Note: the PDK is modified. The flow below ran on IHP SG13G2 with a modified .lib file, in which the cells' delays, pin capacitances and power were randomly rescaled. The results are therefore not those of the original IHP SG13G2. The other PDK files (.lef, .gds, wire RC) are unchanged.

`config.mk`:
```
export PLATFORM = ihp-sg13g2
export DESIGN_NAME = adder_arbiter
export DESIGN_NICKNAME = d
export VERILOG_FILES = /design/src/rtl/adder_pkg.sv /design/src/rtl/adder.sv /design/src/rtl/adder_arbiter.sv
export SDC_FILE = /design/constraint.sdc
export NUM_CORES = 1
export LEC_CHECK = 0
export ABC_AREA = 1
export CAP_MARGIN = 5
export CORE_MARGIN = 20
export CORE_UTILIZATION = 30
export DETAILED_ROUTE_END_ITERATION = 7
export DONT_BUFFER_PORTS = 1
export GPL_TIMING_DRIVEN = 1
export HOLD_SLACK_MARGIN = 0.06
export LIB_FILES = /design/modified/sg13g2_stdcell_typ_1p20V_25C.lib
export MAX_ROUTING_LAYER = Metal4
export PLACE_DENSITY_LB_ADDON = 0.3
export SLEW_MARGIN = 25
export SYNTH_ARGS = -nofsm -noshare
export SYNTH_HDL_FRONTEND = slang
export SYNTH_SLANG_ARGS = --single-unit
```
`constraint.sdc`:
```
create_clock -name clk -period 2 [get_ports clk]
set_input_delay 0.3 -clock clk [delete_from_list [all_inputs] [get_ports clk]]
set_output_delay 0.3 -clock clk [all_outputs]
set_load 0.03 [all_outputs]
```
`src/rtl/adder_pkg.sv`:
```
// Shared sizing helpers for the adder arbiter: requester-ID width and
// signed saturation limits for a given data width.
package adder_pkg;

  function automatic int id_width(input int n_req);
    return (n_req > 1) ? $clog2(n_req) : 1;
  endfunction

  // Limits are returned zero-extended in 64 bits; callers slice to their width.
  function automatic logic [63:0] sat_max(input int width);
    return (64'd1 << (width - 1)) - 64'd1;
  endfunction

  function automatic logic [63:0] sat_min(input int width);
    return 64'd1 << (width - 1);
  endfunction

endpackage

```
`src/rtl/adder.sv`:
```
// Fixed-point two's complement adder: wrapped sum plus signed overflow and
// underflow flags. The carry is split at the binary point.
module adder #(
  parameter int DATA_WIDTH = 16,
  parameter int FIXED_PNT  = 8
) (
  input  logic [DATA_WIDTH-1:0] a,
  input  logic [DATA_WIDTH-1:0] b,
  output logic [DATA_WIDTH-1:0] sum,
  output logic                  ovf,
  output logic                  unf
);

  if (FIXED_PNT > 0 && FIXED_PNT < DATA_WIDTH) begin : g_split
    logic [FIXED_PNT:0]              frac;
    logic [DATA_WIDTH-FIXED_PNT-1:0] int_part;

    assign frac     = {1'b0, a[FIXED_PNT-1:0]} + {1'b0, b[FIXED_PNT-1:0]};
    assign int_part = a[DATA_WIDTH-1:FIXED_PNT] + b[DATA_WIDTH-1:FIXED_PNT]
                      + (DATA_WIDTH-FIXED_PNT)'(frac[FIXED_PNT]);
    assign sum      = {int_part, frac[FIXED_PNT-1:0]};
  end else begin : g_flat
    assign sum = a + b;
  end

  // Signed overflow only when both operands share a sign the sum lost.
  assign ovf = ~a[DATA_WIDTH-1] & ~b[DATA_WIDTH-1] &  sum[DATA_WIDTH-1];
  assign unf =  a[DATA_WIDTH-1] &  b[DATA_WIDTH-1] & ~sum[DATA_WIDTH-1];

endmodule

```
`src/rtl/adder_arbiter.sv`:
```
// Round-robin sharing of one adder among N_REQ valid/ready requesters, with a
// back-pressurable result register, optional saturation and a flag counter.
module adder_arbiter
  import adder_pkg::*;
#(
  parameter int DATA_WIDTH = 16,
  parameter int FIXED_PNT  = 8,
  parameter int N_REQ      = 4,
  parameter int SATURATE   = 1,
  parameter int CNT_WIDTH  = 16
) (
  input  logic                          clk,
  input  logic                          rst_n,
  input  logic [N_REQ-1:0]              req_valid,
  output logic [N_REQ-1:0]              req_ready,
  input  logic [N_REQ*DATA_WIDTH-1:0]   req_a,
  input  logic [N_REQ*DATA_WIDTH-1:0]   req_b,
  output logic                          out_valid,
  input  logic                          out_ready,
  output logic [DATA_WIDTH-1:0]         out_sum,
  output logic [id_width(N_REQ)-1:0]    out_id,
  output logic                          out_ovf,
  output logic                          out_unf,
  input  logic                          clr_count,
  output logic [CNT_WIDTH-1:0]          flag_count
);

  localparam int ID_W = id_width(N_REQ);
  localparam logic [63:0] SAT_MAX_W = sat_max(DATA_WIDTH);
  localparam logic [63:0] SAT_MIN_W = sat_min(DATA_WIDTH);
  localparam logic [DATA_WIDTH-1:0] SAT_MAX = SAT_MAX_W[DATA_WIDTH-1:0];
  localparam logic [DATA_WIDTH-1:0] SAT_MIN = SAT_MIN_W[DATA_WIDTH-1:0];

  logic                  out_valid_q, out_valid_d;
  logic [DATA_WIDTH-1:0] out_sum_q, out_sum_d;
  logic [ID_W-1:0]       out_id_q, out_id_d;
  logic                  out_ovf_q, out_ovf_d;
  logic                  out_unf_q, out_unf_d;
  logic [ID_W-1:0]       rr_ptr_q, rr_ptr_d;
  logic [CNT_WIDTH-1:0]  flag_count_q, flag_count_d;

  logic                  out_free;
  logic                  found;
  logic                  accept;
  logic [ID_W-1:0]       grant_idx;
  logic [N_REQ-1:0]      grant;
  logic [DATA_WIDTH-1:0] op_a, op_b;
  logic [DATA_WIDTH-1:0] add_sum;
  logic                  add_ovf, add_unf;
  int                    idx;

  // Search upward from rr_ptr with wrap; N_REQ need not be a power of two.
  always_comb begin
    found     = 1'b0;
    grant_idx = '0;
    grant     = '0;
    op_a      = '0;
    op_b      = '0;
    idx       = 0;
    for (int k = 0; k < N_REQ; k++) begin
      idx = int'(rr_ptr_q) + k;
      if (idx >= N_REQ) idx = idx - N_REQ;
      if (!found && req_valid[ID_W'(idx)]) begin
        found     = 1'b1;
        grant_idx = ID_W'(idx);
      end
    end
    for (int i = 0; i < N_REQ; i++) begin
      grant[i] = found && (grant_idx == ID_W'(i));
      if (grant[i]) begin
        op_a = req_a[i*DATA_WIDTH +: DATA_WIDTH];
        op_b = req_b[i*DATA_WIDTH +: DATA_WIDTH];
      end
    end
  end

  assign out_free  = !out_valid_q || out_ready;
  assign req_ready = out_free ? grant : '0;
  assign accept    = found && out_free;

  adder #(
    .DATA_WIDTH (DATA_WIDTH),
    .FIXED_PNT  (FIXED_PNT)
  ) u_adder (
    .a   (op_a),
    .b   (op_b),
    .sum (add_sum),
    .ovf (add_ovf),
    .unf (add_unf)
  );

  always_comb begin
    out_valid_d  = out_valid_q;
    out_sum_d    = out_sum_q;
    out_id_d     = out_id_q;
    out_ovf_d    = out_ovf_q;
    out_unf_d    = out_unf_q;
    rr_ptr_d     = rr_ptr_q;
    flag_count_d = flag_count_q;

    if (accept) begin
      out_valid_d = 1'b1;
      out_id_d    = grant_idx;
      out_ovf_d   = add_ovf;
      out_unf_d   = add_unf;
      if (SATURATE != 0 && add_ovf)      out_sum_d = SAT_MAX;
      else if (SATURATE != 0 && add_unf) out_sum_d = SAT_MIN;
      else                               out_sum_d = add_sum;
      rr_ptr_d = (grant_idx == ID_W'(N_REQ - 1)) ? '0 : grant_idx + 1'b1;
    end else if (out_ready) begin
      out_valid_d = 1'b0;
    end

    // Clear wins over a same-cycle increment; the count sticks at all-ones.
    if (clr_count)
      flag_count_d = '0;
    else if (accept && (add_ovf || add_unf) && (flag_count_q != '1))
      flag_count_d = flag_count_q + 1'b1;
  end

  always_ff @(posedge clk or negedge rst_n) begin
    if (!rst_n) begin
      out_valid_q  <= 1'b0;
      out_sum_q    <= '0;
      out_id_q     <= '0;
      out_ovf_q    <= 1'b0;
      out_unf_q    <= 1'b0;
      rr_ptr_q     <= '0;
      flag_count_q <= '0;
    end else begin
      out_valid_q  <= out_valid_d;
      out_sum_q    <= out_sum_d;
      out_id_q     <= out_id_d;
      out_ovf_q    <= out_ovf_d;
      out_unf_q    <= out_unf_d;
      rr_ptr_q     <= rr_ptr_d;
      flag_count_q <= flag_count_d;
    end
  end

  assign out_valid  = out_valid_q;
  assign out_sum    = out_sum_q;
  assign out_id     = out_id_q;
  assign out_ovf    = out_ovf_q;
  assign out_unf    = out_unf_q;
  assign flag_count = flag_count_q;

endmodule

```
`ihp-sg13g2_excerpts/config.mk`:
```
# From ihp-sg13g2/config.mk (excerpt)
# A value set with ?= is a default, which the design's own settings replace.
export DONT_USE_CELLS += \
sg13g2_lgcp_1 \
sg13g2_sighold \
sg13g2_slgcp_1 \
sg13g2_dfrbp_2
export IO_PLACER_V ?= Metal2
export IO_PLACER_H ?= Metal3
export MIN_ROUTING_LAYER    ?= Metal2
export MAX_ROUTING_LAYER    ?= Metal5
```
`ihp-sg13g2_excerpts/tech.lef`:
```
# From ihp-sg13g2/lef/sg13g2_tech.lef (excerpt)
LAYER Metal1
  TYPE ROUTING ;
  DIRECTION HORIZONTAL ;
  PITCH 0.42 ;
  WIDTH 0.16 ;
END Metal1
LAYER Metal2
  TYPE ROUTING ;
  DIRECTION VERTICAL ;
  PITCH 0.48 ;
  WIDTH 0.20 ;
END Metal2
LAYER Metal3
  TYPE ROUTING ;
  DIRECTION HORIZONTAL ;
  PITCH 0.42 ;
  WIDTH 0.20 ;
END Metal3
LAYER Metal4
  TYPE ROUTING ;
  DIRECTION VERTICAL ;
  PITCH 0.48 ;
  WIDTH 0.20 ;
END Metal4
LAYER Metal5
  TYPE ROUTING ;
  DIRECTION HORIZONTAL ;
  PITCH 0.42 ;
  WIDTH 0.20 ;
END Metal5
# From ihp-sg13g2/lef/sg13g2_stdcell.lef (excerpt)
SITE CoreSite
  CLASS CORE ;
  SIZE 0.48 BY 3.78 ;
END CoreSite
```
`ihp-sg13g2_excerpts/setRC.tcl`:
```
# From ihp-sg13g2/setRC.tcl (excerpt)
# Resistance in kohm and capacitance in pF, per um of wire. Final timing uses extracted values instead.
set_layer_rc -layer Metal2 -resistance 2.53519E-03 -capacitance 1.69121E-04
set_layer_rc -layer Metal3 -resistance 1.54329E-03 -capacitance 1.82832E-04
set_layer_rc -layer Metal4 -resistance 6.31424E-04 -capacitance 1.66454E-04
set_layer_rc -layer Metal5 -resistance 6.84051E-04 -capacitance 8.57431E-05
set_wire_rc -signal -resistance 2.07259E-03 -capacitance 1.73072E-04
set_wire_rc -clock -resistance 2.48603E-03 -capacitance 1.44812E-04
```
`ihp-sg13g2_excerpts/modified/cells.lib`:
```
/* Modified .lib (not the original IHP SG13G2 values) */
/* An excerpt, not the whole library; the values are the modified ones that the flow read. Cells:
   for some kinds of gate, the type with the most total area after synthesis. It also covers part of
   the worst setup path after synthesis. Delay tables are given for some arcs of that path, cut to
   the rows and columns near its slews and loads. Of an arc's conditions, only those that set its
   delay on the path are kept. Further tables are examples, with their first few index points only.
   Other cells, attributes and tables are omitted. */
/* /design/modified/sg13g2_stdcell_typ_1p20V_25C.lib (modified) */
library (sg13g2_stdcell_typ_1p20V_25C) {
  delay_model : table_lookup;
  capacitive_load_unit (1,pf);
  leakage_power_unit : "1pW";
  time_unit : "1ns";
  voltage_unit : "1V";
  nom_voltage : 1.2;
  power_lut_template (POWER_7x7ds1) {
    variable_1 : input_transition_time;
    variable_2 : total_output_net_capacitance;
  }
  lu_table_template (TIMING_DELAY_7x7ds1) {
    variable_1 : input_net_transition;
    variable_2 : total_output_net_capacitance;
  }
  power_lut_template (passive_POWER_7x1ds1) {
    variable_1 : input_transition_time;
  }
  cell (sg13g2_a22oi_1) {
    area : 10.8486;
    cell_leakage_power : 270.787;
    pin (Y) {
      direction : "output";
      function : "!((A1*A2)+(B1*B2))";
      timing () {
        related_pin : "A1";
        timing_sense : negative_unate;
        timing_type : combinational;
        when : "(A2 * B1)";
        cell_rise (TIMING_DELAY_7x7ds1) {
          index_1 ("0.0186, 0.0966");
          index_2 ("0.001, 0.0234, 0.039");
          values ( \
            "0.0378527, 0.129885, 0.193019", \
            "0.0574196, 0.153199, 0.216594" \
          );
        }
      }
      internal_power () {
        related_pin : "B2";
        rise_power (POWER_7x7ds1) {
          index_1 ("0.0186, 0.0966");
          index_2 ("0.001, 0.0234, 0.039");
          values ( \
            "0.00321135, 0.00351459, 0.00349995", \
            "0.00288272, 0.00323397, 0.00330895" \
          );
        }
      }
    }
    pin (A1) {
      direction : "input";
      capacitance : 0.00328983;
      rise_capacitance : 0.0032654;
      fall_capacitance : 0.00331425;
    }
    pin (A2) {
      direction : "input";
      capacitance : 0.00328143;
      rise_capacitance : 0.00333588;
      fall_capacitance : 0.00322699;
    }
    pin (B1) {
      direction : "input";
      capacitance : 0.00322014;
      rise_capacitance : 0.00336555;
      fall_capacitance : 0.00307474;
    }
    pin (B2) {
      direction : "input";
      capacitance : 0.00319631;
      rise_capacitance : 0.00326352;
      fall_capacitance : 0.00312912;
    }
  }
  cell (sg13g2_and2_1) {
    area : 9.072;
    cell_leakage_power : 155.499;
    pin (X) {
      direction : "output";
      function : "(A*B)";
      timing () {
        related_pin : "A";
        timing_sense : positive_unate;
        timing_type : combinational;
        cell_rise (TIMING_DELAY_7x7ds1) {
          index_1 ("0.0186, 0.0966");
          index_2 ("0.001, 0.0234, 0.039");
          values ( \
            "0.0417674, 0.0851017, 0.112635", \
            "0.0620469, 0.105994, 0.133479" \
          );
        }
      }
    }
    pin (A) {
      direction : "input";
      capacitance : 0.0029748;
      rise_capacitance : 0.00297691;
      fall_capacitance : 0.00297267;
    }
    pin (B) {
      direction : "input";
      capacitance : 0.00296726;
      rise_capacitance : 0.00302971;
      fall_capacitance : 0.00290481;
    }
  }
  cell (sg13g2_buf_1) {
    area : 7.2576;
    cell_leakage_power : 110.317;
    pin (X) {
      direction : "output";
      function : "A";
    }
    pin (A) {
      direction : "input";
      capacitance : 0.00212759;
      rise_capacitance : 0.00215517;
      fall_capacitance : 0.00210001;
    }
  }
  cell (sg13g2_buf_8) {
    area : 23.5872;
    pin (X) {
      direction : "output";
      function : "A";
      timing () {
        related_pin : "A";
        timing_sense : positive_unate;
        timing_type : combinational;
        cell_rise (TIMING_DELAY_7x7ds1) {
          index_1 ("0.0186, 0.0966");
          index_2 ("0.001, 0.1872");
          values ( \
            "0.0385506, 0.0888106", \
            "0.0646382, 0.11571" \
          );
        }
      }
    }
    pin (A) {
      direction : "input";
      capacitance : 0.00805183;
      rise_capacitance : 0.00818632;
      fall_capacitance : 0.00791736;
    }
  }
  cell (sg13g2_dfrbpq_1) {
    area : 48.9888;
    cell_leakage_power : 878.088;
    pin (Q) {
      direction : "output";
      function : "IQ";
      timing () {
        related_pin : "CLK";
        timing_sense : non_unate;
        timing_type : rising_edge;
        cell_rise (TIMING_DELAY_7x7ds1) {
          index_1 ("0.0186, 0.0966, 0.174");
          index_2 ("0.001, 0.0234");
          values ( \
            "0.106292, 0.150658", \
            "0.13184, 0.176597", \
            "0.149295, 0.19397" \
          );
        }
      }
    }
    pin (CLK) {
      direction : "input";
      capacitance : 0.00329592;
      rise_capacitance : 0.00353353;
      fall_capacitance : 0.00301871;
      internal_power () {
        rise_power (passive_POWER_7x1ds1) {
          index_1 ("0.0186, 0.0966, 0.174");
          values ( \
            "0.0164597, 0.0158841, 0.0159235" \
          );
        }
      }
    }
    pin (D) {
      direction : "input";
      capacitance : 0.00168935;
      rise_capacitance : 0.00167734;
      fall_capacitance : 0.00170137;
    }
    pin (RESET_B) {
      direction : "input";
      capacitance : 0.00605313;
      rise_capacitance : 0.00606494;
      fall_capacitance : 0.00604327;
    }
    ff (IQ,IQN) {
      clear : "RESET_B'";
      clocked_on : "CLK";
      next_state : "D";
    }
  }
  cell (sg13g2_inv_1) {
    area : 5.4432;
    cell_leakage_power : 124.116;
    pin (Y) {
      direction : "output";
      function : "!(A)";
      timing () {
        related_pin : "A";
        timing_sense : negative_unate;
        timing_type : combinational;
        cell_fall (TIMING_DELAY_7x7ds1) {
          index_1 ("0.0186, 0.0966");
          index_2 ("0.001, 0.0234");
          values ( \
            "0.00974306, 0.0353526", \
            "0.0194453, 0.0577465" \
          );
        }
      }
    }
    pin (A) {
      direction : "input";
      capacitance : 0.00298215;
      rise_capacitance : 0.00303597;
      fall_capacitance : 0.00292834;
    }
  }
  cell (sg13g2_nand2_1) {
    area : 7.2576;
    cell_leakage_power : 82.0581;
    pin (Y) {
      direction : "output";
      function : "!(A*B)";
    }
    pin (A) {
      direction : "input";
      capacitance : 0.00337654;
      rise_capacitance : 0.00342534;
      fall_capacitance : 0.00332774;
    }
    pin (B) {
      direction : "input";
      capacitance : 0.0034844;
      rise_capacitance : 0.00362236;
      fall_capacitance : 0.00334643;
    }
  }
  cell (sg13g2_nand2_2) {
    area : 10.8864;
    pin (Y) {
      direction : "output";
      function : "!(A*B)";
      timing () {
        related_pin : "B";
        timing_sense : negative_unate;
        timing_type : combinational;
        cell_fall (TIMING_DELAY_7x7ds1) {
          index_1 ("0.0186, 0.0966, 0.174");
          index_2 ("0.001, 0.0468");
          values ( \
            "0.0264964, 0.105216", \
            "0.0453108, 0.134421", \
            "0.0558738, 0.159345" \
          );
        }
      }
    }
    pin (A) {
      direction : "input";
      capacitance : 0.0065422;
      rise_capacitance : 0.00665054;
      fall_capacitance : 0.00643387;
    }
    pin (B) {
      direction : "input";
      capacitance : 0.00668436;
      rise_capacitance : 0.0069642;
      fall_capacitance : 0.00640452;
    }
  }
  cell (sg13g2_nor2_1) {
    area : 7.2576;
    cell_leakage_power : 155.896;
    pin (Y) {
      direction : "output";
      function : "!(A+B)";
      internal_power () {
        related_pin : "B";
        rise_power (POWER_7x7ds1) {
          index_1 ("0.0186, 0.0966");
          index_2 ("0.001, 0.0234, 0.039");
          values ( \
            "0.00349966, 0.00415423, 0.00415816", \
            "0.00336897, 0.00375739, 0.00381304" \
          );
        }
      }
    }
    pin (A) {
      direction : "input";
      capacitance : 0.00389207;
      rise_capacitance : 0.00385559;
      fall_capacitance : 0.00392855;
    }
    pin (B) {
      direction : "input";
      capacitance : 0.0037364;
      rise_capacitance : 0.00383075;
      fall_capacitance : 0.00364204;
    }
  }
  cell (sg13g2_nor2_2) {
    area : 10.8864;
    pin (Y) {
      direction : "output";
      function : "!(A+B)";
      timing () {
        related_pin : "A";
        timing_sense : negative_unate;
        timing_type : combinational;
        cell_fall (TIMING_DELAY_7x7ds1) {
          index_1 ("0.0186, 0.0966");
          index_2 ("0.001, 0.0234");
          values ( \
            "0.0122953, 0.0264248", \
            "0.0254227, 0.0478223" \
          );
        }
      }
    }
    pin (A) {
      direction : "input";
      capacitance : 0.00742825;
      rise_capacitance : 0.00736973;
      fall_capacitance : 0.00748677;
    }
    pin (B) {
      direction : "input";
      capacitance : 0.00717353;
      rise_capacitance : 0.00736143;
      fall_capacitance : 0.00698561;
    }
  }
  cell (sg13g2_o21ai_1) {
    area : 9.072;
    cell_leakage_power : 211.489;
    pin (Y) {
      direction : "output";
      function : "!((A1+A2)*B1)";
      timing () {
        related_pin : "A1";
        timing_sense : negative_unate;
        timing_type : combinational;
        cell_rise (TIMING_DELAY_7x7ds1) {
          index_1 ("0.0186, 0.0966, 0.174");
          index_2 ("0.001, 0.0234");
          values ( \
            "0.0340892, 0.11405", \
            "0.0486276, 0.130576", \
            "0.0580808, 0.14472" \
          );
        }
      }
    }
    pin (A1) {
      direction : "input";
      capacitance : 0.00428187;
      rise_capacitance : 0.00439951;
      fall_capacitance : 0.00416423;
    }
    pin (A2) {
      direction : "input";
      capacitance : 0.00424256;
      rise_capacitance : 0.00447998;
      fall_capacitance : 0.00400515;
    }
    pin (B1) {
      direction : "input";
      capacitance : 0.00407623;
      rise_capacitance : 0.00419052;
      fall_capacitance : 0.00396194;
    }
  }
  cell (sg13g2_xor2_1) {
    area : 14.5152;
    cell_leakage_power : 216.236;
    pin (X) {
      direction : "output";
      function : "(A^B)";
      timing () {
        related_pin : "A";
        timing_sense : non_unate;
        timing_type : combinational;
        cell_rise (TIMING_DELAY_7x7ds1) {
          index_1 ("0.0186, 0.0966, 0.174");
          index_2 ("0.001, 0.0234");
          values ( \
            "0.0340612, 0.110587", \
            "0.050657, 0.129785", \
            "0.060813, 0.145945" \
          );
        }
      }
    }
    pin (A) {
      direction : "input";
      capacitance : 0.00597508;
      rise_capacitance : 0.0060462;
      fall_capacitance : 0.00590396;
    }
    pin (B) {
      direction : "input";
      capacitance : 0.00534103;
      rise_capacitance : 0.00542544;
      fall_capacitance : 0.00525663;
    }
  }
}
```
(results with the modified .lib)
Word-level counts from Yosys, hierarchy flattened
Cells that the tools add are included.
{"block": "classes", "magnitude_cmp": 8, "n_mux": 40, "bitwise": 7, "eq_ne": 4, "addsub": 12, "reduce_logical": 19}
{"cell": "16-bit two-way mux", "count": 12}
{"cell": "2-bit two-way mux", "count": 9}
{"cell": "16-bit by 1-bit adder with 16-bit output (second input constant)", "count": 1}
{"cell": "2-bit by 4-bit less-than comparator with 1-bit output (second input constant)", "count": 4}
{"cell": "16-bit != test (second input constant)", "count": 1}
{"cell": "1-bit two-way mux", "count": 14}
{"cell": "1-bit logical AND", "count": 10}
{"cell": "8-bit by 8-bit adder with 9-bit output", "count": 1}
{"cell": "3-bit >= comparator (second input constant)", "count": 3}
{"cell": "8-bit by 1-bit adder with 8-bit output", "count": 1}
{"cell": "8-bit adder", "count": 1}
{"cell": "1-bit binary-select mux with 2-bit select", "count": 4}
{"cell": "2-bit by 1-bit subtractor with 2-bit output (second input constant)", "count": 4}
{"cell": "2-bit by 2-bit adder with 3-bit output (second input constant)", "count": 2}
{"cell": "1-bit bitwise AND", "count": 4}
{"cell": "2-bit == test (second input constant)", "count": 2}
{"cell": "1-bit logical NOT", "count": 4}
{"cell": "4-bit two-way mux", "count": 1}
{"cell": "2-bit nonzero test", "count": 2}
{"cell": "2-bit by 1-bit adder with 3-bit output (second input constant)", "count": 1}
{"cell": "2-bit by 3-bit >= comparator with 1-bit output (second input constant)", "count": 1}
{"cell": "1-bit NOT", "count": 3}
{"cell": "2-bit by 1-bit adder with 2-bit output (second input constant)", "count": 1}
{"cell": "2-bit by 1-bit == test with 1-bit output (second input constant)", "count": 1}
{"cell": "other kinds (2)", "count": 3}
{"block": "totals", "word_cells": 97, "ff_bits": 39, "input_bits": 136, "output_inout_bits": 41}

Depth between registers and ports, before layout
{"block": "depth", "word_depth": 30, "ltp_mapped": 50, "depth_no_buf": 48}

Hierarchy
Synthesis repeated with hierarchy kept, for this count alone.
{"block": "hier_totals", "hier_cells": 516, "area_unflattened_um2": 6216.7}
{"mod": "adder_arbiter", "area_each_um2": 5238.7, "n_inst": 1, "seq_area_each_um2": 1910.6, "cells_per_inst": 427}
{"mod": "adder", "area_each_um2": 978.0, "n_inst": 1, "seq_area_each_um2": 0.0, "cells_per_inst": 89}

Least setup slack after synthesis
OpenSTA, ideal clock, no wires.
{"block": "synth_timing", "path_type": "input port to flip-flop", "from": "input port req_valid[2]", "to": "register flag_count_q[6] (netlist: flag_count[6])", "stages": 44, "n_path_buf": 3, "t_arrival_ns": 1.792, "required_time_ns": 1.922, "setup_time_ns": 0.078, "slack_ns": 0.130, "cell_sequence": "inv_1 > nor2_1 > nor2_2 > nor2_2 > nor2_2 > inv_2 > nor3_1 > nor3_2 > nor2_1 > buf_4 > a22oi_1 > nand2_2 > xnor2_1 > nor2b_1 > nor2b_2 > nor2b_2 > nor2b_2 > nor2b_2 > (+8 left out) > nor2b_2 > nor2b_2 > nor2b_2 > nor2b_2 > nor2b_2 > nor2b_2 > nor3_2 > nor3_2 > nor2b_2 > nor2b_1 > nor2b_2 > nor2_2 > nor2b_2 > buf_8 > nor2b_2 > buf_8 > nor2b_1 > nor2_2"}
{"block": "synth_between", "elab_chain_cells": 27, "word_cells_on_any_way": 57, "cone_classes": "add/sub (3); eq/ne (3); mux (28); bitwise (7); reduce/logical (16)"}
{"element": "start: declaration", "line_no": "adder_arbiter.sv:14", "text": "input logic [N_REQ-1:0] req_valid,"}
{"element": "1-bit binary-select mux with 2-bit select", "line_no": "adder_arbiter.sv:63", "text": "if (!found && req_valid[ID_W'(idx)]) begin"}
{"element": "1-bit two-way mux (not written as such) (2 in a row)", "line_no": "adder_arbiter.sv:63"}
{"element": "1-bit two-way mux", "line_no": "adder_arbiter.sv:63"}
{"element": "1-bit logical NOT", "line_no": "adder_arbiter.sv:63"}
{"element": "1-bit logical AND", "line_no": "adder_arbiter.sv:63"}
{"element": "1-bit two-way mux", "line_no": "adder_arbiter.sv:63"}
{"element": "1-bit logical NOT", "line_no": "adder_arbiter.sv:63"}
{"element": "1-bit logical AND", "line_no": "adder_arbiter.sv:63"}
{"element": "(+6 left out)"}
{"element": "16-bit two-way mux (4 in a row)", "line_no": "adder_arbiter.sv:70", "text": "if (grant[i]) begin"}
{"element": "8-bit adder / 8-bit by 8-bit adder with 9-bit output (equally long branches)", "line_no": "adder.sv:19, adder.sv:18"}
{"element": "8-bit by 1-bit adder with 8-bit output", "line_no": "adder.sv:20", "text": "+ (DATA_WIDTH-FIXED_PNT)'(frac[FIXED_PNT]);"}
{"element": "1-bit NOT", "line_no": "adder.sv:28", "text": "assign unf = a[DATA_WIDTH-1] & b[DATA_WIDTH-1] & ~sum[DATA_WIDTH-1];"}
{"element": "1-bit bitwise AND", "line_no": "adder.sv:28"}
{"element": "1-bit logical OR", "line_no": "adder_arbiter.sv:117", "text": "else if (accept && (add_ovf || add_unf) && (flag_count_q != '1))"}
{"element": "1-bit logical AND * (2 in a row)", "line_no": "adder_arbiter.sv:117"}
{"element": "2-bit nonzero test (no line) *"}
{"element": "end signal: assignment", "line_no": "adder_arbiter.sv:137", "text": "flag_count_q <= flag_count_d;"}
{"element": "end: declaration", "line_no": "adder_arbiter.sv:40", "text": "logic [CNT_WIDTH-1:0] flag_count_q, flag_count_d;"}
Every way passes the cells marked *; elsewhere a longest branch is shown, timed or not. The select of a mux whose other input is x is not followed.
A chain may end at the register's enable or synchronous reset.

Worst setup path after layout
{"block": "layout_timing", "from": "register rr_ptr_q[0]", "to": "register flag_count_q[11] (netlist: flag_count[11])"}
{"block": "layout_between", "elab_chain_cells": 29, "word_cells_on_any_way": 72, "cone_classes": "add/sub (10); order compare (4); eq/ne (3); mux (32); bitwise (7); reduce/logical (16)"}
{"element": "start: declaration", "line_no": "adder_arbiter.sv:39", "text": "logic [ID_W-1:0] rr_ptr_q, rr_ptr_d;"}
{"element": "start signal: assignment", "line_no": "adder_arbiter.sv:136", "text": "rr_ptr_q <= rr_ptr_d;"}
{"element": "branches (longest 26 deep; another with 2-bit by 1-bit adder with 3-bit output)"}
{"element": "1-bit logical AND * (2 in a row)", "line_no": "adder_arbiter.sv:117"}
{"element": "2-bit nonzero test (no line) *"}
Mark *: on every way between the ends. The select of a mux whose other input is x is not followed.

Use of the excerpt's cells after synthesis
{"lib_cell": "dfrbpq_1", "count": 39, "area_um2": 1910.6}
{"lib_cell": "nor2_1", "count": 81, "area_um2": 587.9}
{"lib_cell": "a22oi_1", "count": 51, "area_um2": 553.3}
{"lib_cell": "o21ai_1", "count": 37, "area_um2": 335.7}
{"lib_cell": "inv_1", "count": 60, "area_um2": 326.6}
{"lib_cell": "xor2_1", "count": 21, "area_um2": 304.8}
{"lib_cell": "nor2_2", "count": 24, "area_um2": 261.3}
{"lib_cell": "and2_1", "count": 27, "area_um2": 244.9}
{"lib_cell": "nand2_1", "count": 20, "area_um2": 145.2}
{"lib_cell": "buf_1", "count": 12, "area_um2": 87.1}
{"lib_cell": "buf_8", "count": 2, "area_um2": 47.2}
{"lib_cell": "nand2_2", "count": 4, "area_um2": 43.5}
{"lib_cell": "other types (16)", "count": 145, "area_um2": 1576.7}
{"lib_cell": "all cells", "count": 523, "area_um2": 6424.7}

Worst setup path after synthesis, arc by arc
OpenSTA, ideal clock, no wires.
{"block": "synth_path_start", "path_type": "input port to flip-flop", "input_arrival_ns": 0.3000}
{"lib_cell": "inv_1", "arc": "A->Y", "edge_in_out": "rise->fall", "input_transition_ns": 0.0000, "fanout": 1, "load_cap_pF": 0.0036, "arc_delay_ns": 0.0101, "out_arrival_ns": 0.3101}
{"lib_cell": "nor2_1", "arc": "B->Y", "edge_in_out": "fall->rise", "input_transition_ns": 0.0071, "fanout": 1, "load_cap_pF": 0.0074, "arc_delay_ns": 0.0360, "out_arrival_ns": 0.3461}
{"lib_cell": "nor2_2", "arc": "B->Y", "edge_in_out": "rise->fall", "input_transition_ns": 0.0413, "fanout": 2, "load_cap_pF": 0.0108, "arc_delay_ns": 0.0209, "out_arrival_ns": 0.3669}
{"lib_cell": "nor2_2", "arc": "B->Y", "edge_in_out": "fall->rise", "input_transition_ns": 0.0149, "fanout": 2, "load_cap_pF": 0.0112, "arc_delay_ns": 0.0317, "out_arrival_ns": 0.3986}
{"lib_cell": "nor2_2", "arc": "A->Y", "edge_in_out": "rise->fall", "input_transition_ns": 0.0338, "fanout": 3, "load_cap_pF": 0.0134, "arc_delay_ns": 0.0235, "out_arrival_ns": 0.4221}
{"lib_cell": "inv_2", "arc": "A->Y", "edge_in_out": "fall->rise", "input_transition_ns": 0.0178, "fanout": 4, "load_cap_pF": 0.0160, "arc_delay_ns": 0.0193, "out_arrival_ns": 0.4414}
{"lib_cell": "nor3_1", "arc": "C->Y", "edge_in_out": "rise->fall", "input_transition_ns": 0.0192, "fanout": 1, "load_cap_pF": 0.0069, "arc_delay_ns": 0.0193, "out_arrival_ns": 0.4607}
{"lib_cell": "nor3_2", "arc": "C->Y", "edge_in_out": "fall->rise", "input_transition_ns": 0.0217, "fanout": 9, "load_cap_pF": 0.0441, "arc_delay_ns": 0.1261, "out_arrival_ns": 0.5868}
{"lib_cell": "nor2_1", "arc": "A->Y", "edge_in_out": "rise->fall", "input_transition_ns": 0.1587, "fanout": 2, "load_cap_pF": 0.0063, "arc_delay_ns": 0.0438, "out_arrival_ns": 0.6306}
{"lib_cell": "buf_4", "arc": "A->X", "edge_in_out": "fall->fall", "input_transition_ns": 0.0292, "fanout": 10, "load_cap_pF": 0.0317, "arc_delay_ns": 0.0613, "out_arrival_ns": 0.6919}
{"lib_cell": "a22oi_1", "arc": "A1->Y", "edge_in_out": "fall->rise", "input_transition_ns": 0.0269, "fanout": 2, "load_cap_pF": 0.0102, "arc_delay_ns": 0.0781, "out_arrival_ns": 0.7700}
{"lib_cell": "nand2_2", "arc": "B->Y", "edge_in_out": "rise->fall", "input_transition_ns": 0.0859, "fanout": 1, "load_cap_pF": 0.0053, "arc_delay_ns": 0.0509, "out_arrival_ns": 0.8209}
{"lib_cell": "(+20 left out)"}
{"lib_cell": "nor3_2", "arc": "C->Y", "edge_in_out": "fall->rise", "input_transition_ns": 0.0180, "fanout": 2, "load_cap_pF": 0.0112, "arc_delay_ns": 0.0479, "out_arrival_ns": 1.4356}
{"lib_cell": "nor3_2", "arc": "C->Y", "edge_in_out": "rise->fall", "input_transition_ns": 0.0550, "fanout": 2, "load_cap_pF": 0.0107, "arc_delay_ns": 0.0238, "out_arrival_ns": 1.4594}
{"lib_cell": "nor2b_2", "arc": "A->Y", "edge_in_out": "fall->rise", "input_transition_ns": 0.0184, "fanout": 3, "load_cap_pF": 0.0150, "arc_delay_ns": 0.0376, "out_arrival_ns": 1.4970}
{"lib_cell": "nor2b_1", "arc": "A->Y", "edge_in_out": "rise->fall", "input_transition_ns": 0.0415, "fanout": 1, "load_cap_pF": 0.0071, "arc_delay_ns": 0.0229, "out_arrival_ns": 1.5199}
{"lib_cell": "nor2b_2", "arc": "A->Y", "edge_in_out": "fall->rise", "input_transition_ns": 0.0188, "fanout": 2, "load_cap_pF": 0.0112, "arc_delay_ns": 0.0318, "out_arrival_ns": 1.5517}
{"lib_cell": "nor2_2", "arc": "B->Y", "edge_in_out": "rise->fall", "input_transition_ns": 0.0337, "fanout": 2, "load_cap_pF": 0.0107, "arc_delay_ns": 0.0193, "out_arrival_ns": 1.5710}
{"lib_cell": "nor2b_2", "arc": "A->Y", "edge_in_out": "fall->rise", "input_transition_ns": 0.0180, "fanout": 1, "load_cap_pF": 0.0082, "arc_delay_ns": 0.0270, "out_arrival_ns": 1.5980}
{"lib_cell": "buf_8", "arc": "A->X", "edge_in_out": "rise->rise", "input_transition_ns": 0.0274, "fanout": 8, "load_cap_pF": 0.0339, "arc_delay_ns": 0.0504, "out_arrival_ns": 1.6484}
{"lib_cell": "nor2b_2", "arc": "A->Y", "edge_in_out": "rise->fall", "input_transition_ns": 0.0212, "fanout": 6, "load_cap_pF": 0.0262, "arc_delay_ns": 0.0270, "out_arrival_ns": 1.6754}
{"lib_cell": "buf_8", "arc": "A->X", "edge_in_out": "fall->fall", "input_transition_ns": 0.0299, "fanout": 10, "load_cap_pF": 0.0672, "arc_delay_ns": 0.0633, "out_arrival_ns": 1.7388}
{"lib_cell": "nor2b_1", "arc": "A->Y", "edge_in_out": "fall->rise", "input_transition_ns": 0.0280, "fanout": 1, "load_cap_pF": 0.0074, "arc_delay_ns": 0.0396, "out_arrival_ns": 1.7784}
{"lib_cell": "nor2_2", "arc": "B->Y", "edge_in_out": "rise->fall", "input_transition_ns": 0.0418, "fanout": 1, "load_cap_pF": 0.0017, "arc_delay_ns": 0.0137, "out_arrival_ns": 1.7921}
{"block": "synth_capture", "t_arrival_ns": 1.7921, "required_time_ns": 1.9218, "slack_ns": 0.1297}

(results with the modified .lib)
==> reports/qor.csv <==
metric;value;unit
worst_ep_required_time;2.04;ns
sequential_share_of_the_synthesized_area;0.297;
drc;0;
wirelength_metal2;7.82;mm
vias_in_the_first_global_route;3349;
finalHoldViolCount;0;
synth_compound_gate_area_share;0.177;
setup_viol;0;
remaining_global_route_overflow;0;
worstSkewPairLatency;0.11;ns
arrival;1.89;ns
max_cap_violations;0;
detail_route.iter0.violations;129;
synth.cells.most_frequent;sg13g2_nor2_1, sg13g2_inv_1, sg13g2_a22oi_1;
postSynthCellCount;523;
clock_tree.htree_level_count;3;
cts_tree;done;
fmax;539;MHz
metal4_length;275;µm
path_delay_family;simple AND/OR/NAND/NOR gates;
nature_of_the_critical_path_startpoint;flop;
cts-buffers-inserted;9;
number_of_nets_in_the_layout;704;
die-width;186;µm
cts.sinks;39;
yosysUniqueCellTypes;28;
final.setup_skew;0.00167;ns
kind_of_critical_path;reg2reg;
yosysMostFrequentCell;sg13g2_nor2_1;
yosysWarningCount;1;
status;completed;
rows;38;
worst_hold_path_type;in2reg;
timing_worst_slew_pin_value;0.206;ns
wl;15.6;mm
wl_per_cell;27.5;µm
synth_xor_xnor_area_share;0.0610;
yosys-mux-area-fraction;0;
critical-path-top-cell-by-count;sg13g2_nor2b_2;
synth.top_cell.area_share;0.297;
cp.buffers_inverters;5;
chipHeight;186;µm
drive_gt1_frac;0.199;
timing.max_slew.rel_slack;0.918;
postSynthRegisterBits;39;
n_tap_cell;0;
critical_path.max_fanout;8;
drt.antenna.violating_nets;0;
place_hpwl;13.0;mm
synthesis.nets;659;
crit_path_end_kind;flop;
period_needed;1.86;ns
cts.clk_slew.worst_paths;0.02;ns
post_synthesis_cell_area;6430;µm²
diodes;0;
synthFlopType;sg13g2_dfrbpq_1;
detailroute.via_count;3417;
layout_cell_area_excl_fill;6980;µm²
wl_metal3;7.47;mm
track_usage;0.0809;
initial_utilization;0.307;
post_dp_cell_area;6430;µm²
core_region_area;21000;µm²
globalplace.congestion;0.776;
syn2layout_area_growth;8.58;%
antenna_found_initial;0;
dieArea;34700;µm²
clock_path_buffers;2;
clock_tree.root_cell;sg13g2_buf_8;
final-max-slew-violation-count;0;
synth_area_leader_cell;sg13g2_dfrbpq_1;
first_pass_iters;4;
finalCritPeriodShare;0.928;
avgSynthCellArea;12.3;µm²
max_stage_delay;0.13;ns
drv_fanout;0;
pin_count_of_the_biggest_net_entering_global_routing;40;
top_level_ports;177;
yosys.area_share.simple;0.362;
port_buffers;0;
main_combinational_cell_family_by_area_after_synthesis;simple AND/OR/NAND/NOR gates;
synth.top_cells.by_area;sg13g2_dfrbpq_1, sg13g2_nor2_1, sg13g2_a22oi_1;
top_layer_used;Metal4;
via_per_inst;6.03;
grt_first_pass_wirelength;22.8;mm
crit_slowest_cell;sg13g2_dfrbpq_2;
post-route-util;0.333;
[cell families after synthesis]
logic type,Yosys count
AOI/OAI and AO/OA,114
xor gates and xnor gates,27
buffers and inverters,89
DFF,39
and+or+nand+nor,254
[cells in the final DEF, fill, tap and decap left out, drive strengths merged]
cell type  instances
a21oi             24
dfrbpq            39
o21ai             37
nand3              2
nor3              37
inv               65
a22oi             51
nor4               1
buf               68
xnor2              6
a21o               1
nand2             24
and2              27
nor2             105
nor2b             58
a221oi             1
xor2              21
[flip-flops by register name, indices dropped and copies added (netlist names)]
name	count
out_valid	1
rr_ptr_q	2
out_id	2
flag_count	16
out_unf	1
out_ovf	1
out_sum	16
[final timing paths]
kind	start	endpoint	slack [ns]	cells after the start
worst min-delay path	clr_count	flag_count[0]	0.23	1
max in group asynchronous	rst_n	out_sum[0]	1.70	0
min in group asynchronous	rst_n	flag_count[11]	0.26	0
worst min register to register	rr_ptr_q[0]	rr_ptr_q[0]	0.23	2
worst max-delay path	rr_ptr_q[0]	flag_count[11]	0.14	46
worst max register to register	rr_ptr_q[0]	flag_count[11]	0.14	46
[final cells by class]
type | count | area [µm²]
Sequential cell | 39 | 1910
Fill cell | 1433 | 14000
Timing Repair Buffer | 58 | 539
Multi-Input combinational cell | 395 | 3930
Clock buffer | 10 | 227
Inverter | 65 | 365
[metrics by stage]
step	setup TNS [ns]	setup WS [ns]	hold WS, ns	cells
after floorplan	0	0.130	0.224	523
after global placement	0	0.0246	0.226	531
after detailed placement	-0.179	-0.0212	0.227	531
after CTS	0	0.0258	0.230	541
after global routing	-0.424	-0.0311	0.237	567
final	0	0.145	0.227	567
[metal layers]
| metal | GRT usage | vias to the layer above |
|---|---|---|
| Metal5 | - | - |
| Metal2 | 0.136 | 1511 |
| Metal4 | 0 | 0 |
| Metal3 | 0.101 | 82 |
| Metal1 | - | 1824 |
[what timing repair did]
item,in CTS,in global routing
setup buffers,0,27
hold buffers,0,0
setup endpoints to repair,0,32
gates resized for setup,0,28
Power is left out: the tool's default activity adds up to more than one toggle a clock period on the data nets, which glitch-free logic cannot reach.
